--- config.mk ---
export PLATFORM = ihp-sg13g2
export DESIGN_NAME = seq_player
export DESIGN_NICKNAME = d
export VERILOG_FILES = /design/src/rtl/seq_pkg.sv /design/src/rtl/seq_player_tick_counter.sv /design/src/rtl/seq_player.sv
export SDC_FILE = /design/constraint.sdc
export NUM_CORES = 1
export LEC_CHECK = 0
export ABC_AREA = 1
export BUFFER_PORTS_ARGS = -buffer_cell sg13g2_buf_2
export CAP_MARGIN = 20
export CORE_MARGIN = 20
export CORE_UTILIZATION = 50
export CTS_BUF_LIST = sg13g2_buf_16
export CTS_CLUSTER_DIAMETER = 50
export DETAILED_ROUTE_END_ITERATION = 10
export PLACE_DENSITY = 0.72
export SETUP_SLACK_MARGIN = 0.15
export SLEW_MARGIN = 20
export SYNTH_ARGS = -nofsm -noshare
export SYNTH_HDL_FRONTEND = slang
export SYNTH_SLANG_ARGS = --single-unit
--- constraint.sdc ---
create_clock -name clk -period 1.2 [get_ports clk]
set_input_delay 0.12 -clock clk [delete_from_list [all_inputs] [get_ports clk]]
set_output_delay 0.12 -clock clk [all_outputs]
set_load 0.005 [all_outputs]
--- src/rtl/seq_pkg.sv ---
// Shared constants and FSM encoding for the sequence player, user-sequence register and comparator.
package seq_pkg;

    localparam int P_SEQ   = 64;
    localparam int P_SYM   = 4;
    localparam int P_NSYM  = P_SEQ / P_SYM;
    localparam int P_IDX_W = $clog2(P_NSYM);

    typedef enum logic [1:0] {
        IDLE = 2'd0,
        SHOW = 2'd1,
        GAP  = 2'd2,
        DONE = 2'd3
    } seq_state_e;

    function automatic logic [P_SYM-1:0] top_sym(input logic [P_SEQ-1:0] s);
        return s[P_SEQ-1 -: P_SYM];
    endfunction

endpackage

--- src/rtl/seq_player_tick_counter.sv ---
// Tick counter: hit fires on the tick that completes 'limit' ticks, then self-clears.
module tick_counter (
    input  logic       clk,
    input  logic       R,
    input  logic       clr,
    input  logic       tick,
    input  logic [7:0] limit,
    output logic       hit
);

    logic [7:0] cnt;

    assign hit = tick && (cnt == limit - 8'd1);

    always_ff @(posedge clk) begin
        if (R || clr) begin
            cnt <= 8'd0;
        end else if (tick) begin
            cnt <= hit ? 8'd0 : cnt + 8'd1;
        end
    end

endmodule

--- src/rtl/seq_player.sv ---
// Sequence player: shows latched symbols MSB nibble first on leds, tick-timed with blank gaps.
// Optional macro SEQ_PLAYER_ABORT_EN adds an abort input that cancels playback from SHOW/GAP.
//
// state | meaning
// IDLE  | waiting for start, leds dark
// SHOW  | current symbol lit for P_ON ticks
// GAP   | blank for P_OFF ticks before next symbol
// DONE  | one-cycle done pulse, then back to IDLE
module seq_player
    import seq_pkg::*;
#(
    parameter int P_ON  = 2,
    parameter int P_OFF = 1
) (
    input  logic             clk,
    input  logic             R,
    input  logic             start,
    input  logic [P_SEQ-1:0] seq,
    input  logic [3:0]       round,
    input  logic             tick,
`ifdef SEQ_PLAYER_ABORT_EN
    input  logic             abort,
`endif
    output logic [P_SYM-1:0] leds,
    output logic             busy,
    output logic             done
);

    localparam logic [7:0] ON_L  = 8'(P_ON);
    localparam logic [7:0] OFF_L = 8'(P_OFF);

    seq_state_e       state, state_nx;
    logic [3:0]       sym_idx, sym_nx;
    logic [3:0]       round_l, round_nx;
    logic [P_SEQ-1:0] seq_l, seq_nx, shifted;
    logic [P_SYM-1:0] leds_nx;
    logic             busy_nx, done_nx;
    logic             clr, hit, abort_act;
    logic [7:0]       limit;

`ifdef SEQ_PLAYER_ABORT_EN
    assign abort_act = abort;
`else
    assign abort_act = 1'b0;
`endif

    assign limit   = (state == SHOW) ? ON_L : OFF_L;
    assign shifted = seq_l << P_SYM;

    tick_counter u_tick_counter (
        .clk   (clk),
        .R     (R),
        .clr   (clr),
        .tick  (tick),
        .limit (limit),
        .hit   (hit)
    );

    always_ff @(posedge clk) begin
        if (R) begin
            state   <= IDLE;
            sym_idx <= 4'd0;
            round_l <= 4'd0;
            seq_l   <= '0;
            leds    <= '0;
            busy    <= 1'b0;
            done    <= 1'b0;
        end else begin
            state   <= state_nx;
            sym_idx <= sym_nx;
            round_l <= round_nx;
            seq_l   <= seq_nx;
            leds    <= leds_nx;
            busy    <= busy_nx;
            done    <= done_nx;
        end
    end

    always_comb begin
        state_nx = state;
        sym_nx   = sym_idx;
        round_nx = round_l;
        seq_nx   = seq_l;
        leds_nx  = leds;
        busy_nx  = busy;
        done_nx  = 1'b0;
        clr      = 1'b0;
        unique case (state)
            IDLE: begin
                // Counter is held clear here, so a tick alongside start is ignored.
                clr     = 1'b1;
                leds_nx = '0;
                busy_nx = 1'b0;
                if (start) begin
                    state_nx = SHOW;
                    seq_nx   = seq;
                    round_nx = round;
                    sym_nx   = 4'd0;
                    leds_nx  = top_sym(seq);
                    busy_nx  = 1'b1;
                end
            end
            SHOW: begin
                if (abort_act) begin
                    state_nx = IDLE;
                    leds_nx  = '0;
                    busy_nx  = 1'b0;
                end else if (hit) begin
                    leds_nx = '0;
                    if (sym_idx == round_l) begin
                        state_nx = DONE;
                        done_nx  = 1'b1;
                    end else begin
                        state_nx = GAP;
                    end
                end
            end
            GAP: begin
                if (abort_act) begin
                    state_nx = IDLE;
                    leds_nx  = '0;
                    busy_nx  = 1'b0;
                end else if (hit) begin
                    state_nx = SHOW;
                    sym_nx   = 4'(sym_idx + 4'd1);
                    seq_nx   = shifted;
                    leds_nx  = top_sym(shifted);
                end
            end
            DONE: begin
                clr      = 1'b1;
                state_nx = IDLE;
                leds_nx  = '0;
                busy_nx  = 1'b0;
            end
        endcase
    end

endmodule

==> flow_summary.yaml <==
global_route:
  grt_pass1_wl_mm: 26.8
  antenna_found_initial: 0
  grt_overflow: 0
  grt_pass1_vias: 4288
  grtUsageTotal_pct: 7.94
  grt_max_degree: 17
placement:
  hpwlAfterDp_mm: 12.8
  gp_congestion: 0.506
  numPortBuffers: 77
synthesis:
  synthCells: 542
  syn_area_per_cell_um2: 16.2
  synth_area_mm2: 0.00877
  synth-seq-cells: 84
  synth_cell_types: 27
  yosys_warnings: 1
  ys_seq_area_share_pct: 46.9
routing:
  drt_iter0_drc: 180
  drt_first_pass_iters: 4
  wirelength_mm: 17.9
  dr_total_vias: 4191
  ant_nets: 0
  drc: 0
  wl_per_cell_um: 22.4
  via_per_inst: 5.25
sta:
  fanout_violations: 1
  final-hold-violation-count: 0
  setup-violations-final: 1
  period_share_pct: 100
  layout_setup_ws_ps: -1.44
  fin_tns_setup_ps: -1.44
  max_freq_ghz: 0.832
  fin_crit_ps: 1200
  rsz0062_at_grt: "yes"
  relSlewSlack_pct: 89.8
  worstMarginPinSlew_ps: 255
  fin_skew_ps: 7.05
  drv_slew: 0
power_and_ir_drop:
  seq_power_share_pct: 43.7
  clock_power_share_pct: 27.3
  power.switching_uw: 2630
  combPwrFrac_pct: 29.0
  p_leak_uw: 0.401
  power.share.switching_pct: 23.9
  ir_worst_vdd_mv: 18.4
  p_total_uw: 11000
  p_int_uw: 8380
  powerDensity_mw_per_mm2: 903
clocking:
  holdBufCountCts: 0
  clkSlewWorstSetupHoldPaths_ps: 20
  cts_made_buffers: 17
  cts.sinks: 84
  htree_levels: 4
  cts-root-buf: "buf_16"
  cts_tree: "built"
  clk_latency_ps: 210
  clock_path_buffers: 2
worst_setup_path:
  start_kind: "flop"
  path_class: "reg -> reg"
  critPathArrivalTime_ps: 1280
  path_max_fanout: 7
  critPathRequiredTime_ps: 1280
  critPathCaptureType: "flop"
run:
  max-cap-violations: 0
run_status:
  status: "finished, violations left"
  violations: "fanout limit, setup timing"
cells_and_area:
  synthToLayoutAreaGrowth_pct: 39.0
  fillers: 773
  drive_above_1_share_pct: 40.0
  antenna_cells: 0
  nNetsFinal: 860
die:
  die_w_um: 172
  die-area_mm2: 0.0297
  core_mm2: 0.0170
  die_h_um: 172
  core.rowCount: 34
  start_util_pct: 51.7
  ios: 78
  n_tap_cell: 0
min_path:
  hold_class: "in -> reg"
worst max-delay path, stage by stage (launching register included):
cell      delay, ps
dfrbpq_1        180
nor2_1           80
nand2_1          90
nor2_2          120
nand3_1         150
nand2_2         100
buf_8           120
buf_8            80
nor2_1           50
nor3_2          100
stage by stage:
stage / std cells / hold slack (ps) / util (%) / setup slack [ps] / instance area (um^2)
4_1_cts: 782 / 55.4 / 68.3 / 93.4 / 11600
2_1_floorplan: 625 / 219 / - / 152 / 9380
6_report: 798 / 75.6 / 71.9 / -1.44 / 12200
3_3_place_gp: 741 / 287 / 61.2 / 40.8 / 10400
3_5_place_dp: 741 / 295 / 61.2 / -21.9 / 10400
5_1_grt: 798 / 53.8 / 71.9 / -79.8 / 12200
registers in the layout, indices dropped and copies added, names as in the netlist:
signal,count
u_tick_counter.cnt,8
round_l,4
done,1
sym_idx,4
busy,1
leds,4
seq_l,60
state,2
worst paths after layout:
path                                       from                      end  slack, ps  cells past startpoint
max          u_tick_counter.cnt[7]$_SDFFE_PP0P_   seq_l[28]$_SDFFE_PP0P_         -1                      9
min                                    round[0]  round_l[0]$_SDFFE_PP0P_         80                      3
max reg2reg  u_tick_counter.cnt[7]$_SDFFE_PP0P_   seq_l[28]$_SDFFE_PP0P_         -1                      9
min reg2reg               seq_l[2]$_SDFFE_PP0P_    seq_l[2]$_SDFFE_PP0P_        310                      2
cell usage in the layout, fill, tap and decap left out, drive strengths merged:
cell type and instances:
inv 38, tiehi 84, and4 1, xnor2 2, nand3 14, nor2b 115
nand4 1, nor3 66, nand2b 2, o21ai 18, a21oi 69, buf 197
dfrbpq 84, nand2 22, a22oi 4, a21o 1, nor2 80
what timing repair did:
item,4_1_cts,5_1_grt
pin swaps,11,53
gates resized for setup,54,75
endpoints found under the setup margin,71,82
endpoints found under the hold margin,0,0
setup buffers,12,16
power groups by stage:
stage	combinational, uW	sequential, uW	clock [uW]
floorplan	1870	4730	0
global placement	2360	4790	0
detailed placement	2410	4800	0
CTS	2720	4790	3040
global route	3450	4850	3150
finish	3190	4810	3000
cell families (layout without fill, tap and decap cells):
family          count (synthesis)  after routing  synth area share, %
xor+xnor                        2              2                0.331
other cells                     1             84               0.0827
buf+inv                        62            235                 8.21
simple gates                  301            301                 34.8
compound gates                 92             92                 9.64
flops                          84             84                 46.9
synthesized netlist by cell type:
library cell / n / share of area (%)
dfrbpq_1: 84 / 47
nor2_1: 76 / 6.3
nor2b_1: 75 / 7.8
a21oi_1: 69 / 7.1
nor3_2: 46 / 8.6
nor2b_2: 40 / 5.8
inv_1: 24 / 1.5
nand2_1: 20 / 1.7
nor3_1: 20 / 2.1
o21ai_1: 18 / 1.9
buf_1: 15 / 1.2
nand3_1: 14 / 1.4
buf_8: 8 / 2.2
buf_2: 7 / 0.72
a22oi_1: 4 / 0.49
buf_16: 4 / 2.1
nor2_2: 4 / 0.50
buf_4: 2 / 0.33
nand2_2: 2 / 0.25
nand2b_1: 2 / 0.21
xnor2_1: 2 / 0.33
a21o_1: 1 / 0.14
and4_1: 1 / 0.17
inv_2: 1 / 0.083
inv_4: 1 / 0.12
nand4_1: 1 / 0.12
tiehi: 1 / 0.083
per-layer routing:
metal	routed length, um	GRT usage, %	up-vias
Metal4	428	0	2
Metal3	7500	12.5	71
Metal2	9960	20.1	1854
Metal1	-	-	2264
Metal5	1	0	-
layout make-up:
| cell class | instances | area, um^2 | share of cell area, % |
|---|---|---|---|
| clock buffer | 17 | 771 | 6.33 |
| clock inverter | 12 | 65.3 | 0.536 |
| inverter | 26 | 158 | 1.29 |
| multi-input combinational | 395 | 4230 | 34.7 |
| sequential | 84 | 4120 | 33.8 |
| tie | 84 | 610 | 5.00 |
| timing repair buffer | 180 | 2230 | 18.3 |
Note: power is estimated with default switching activity, not from simulation.
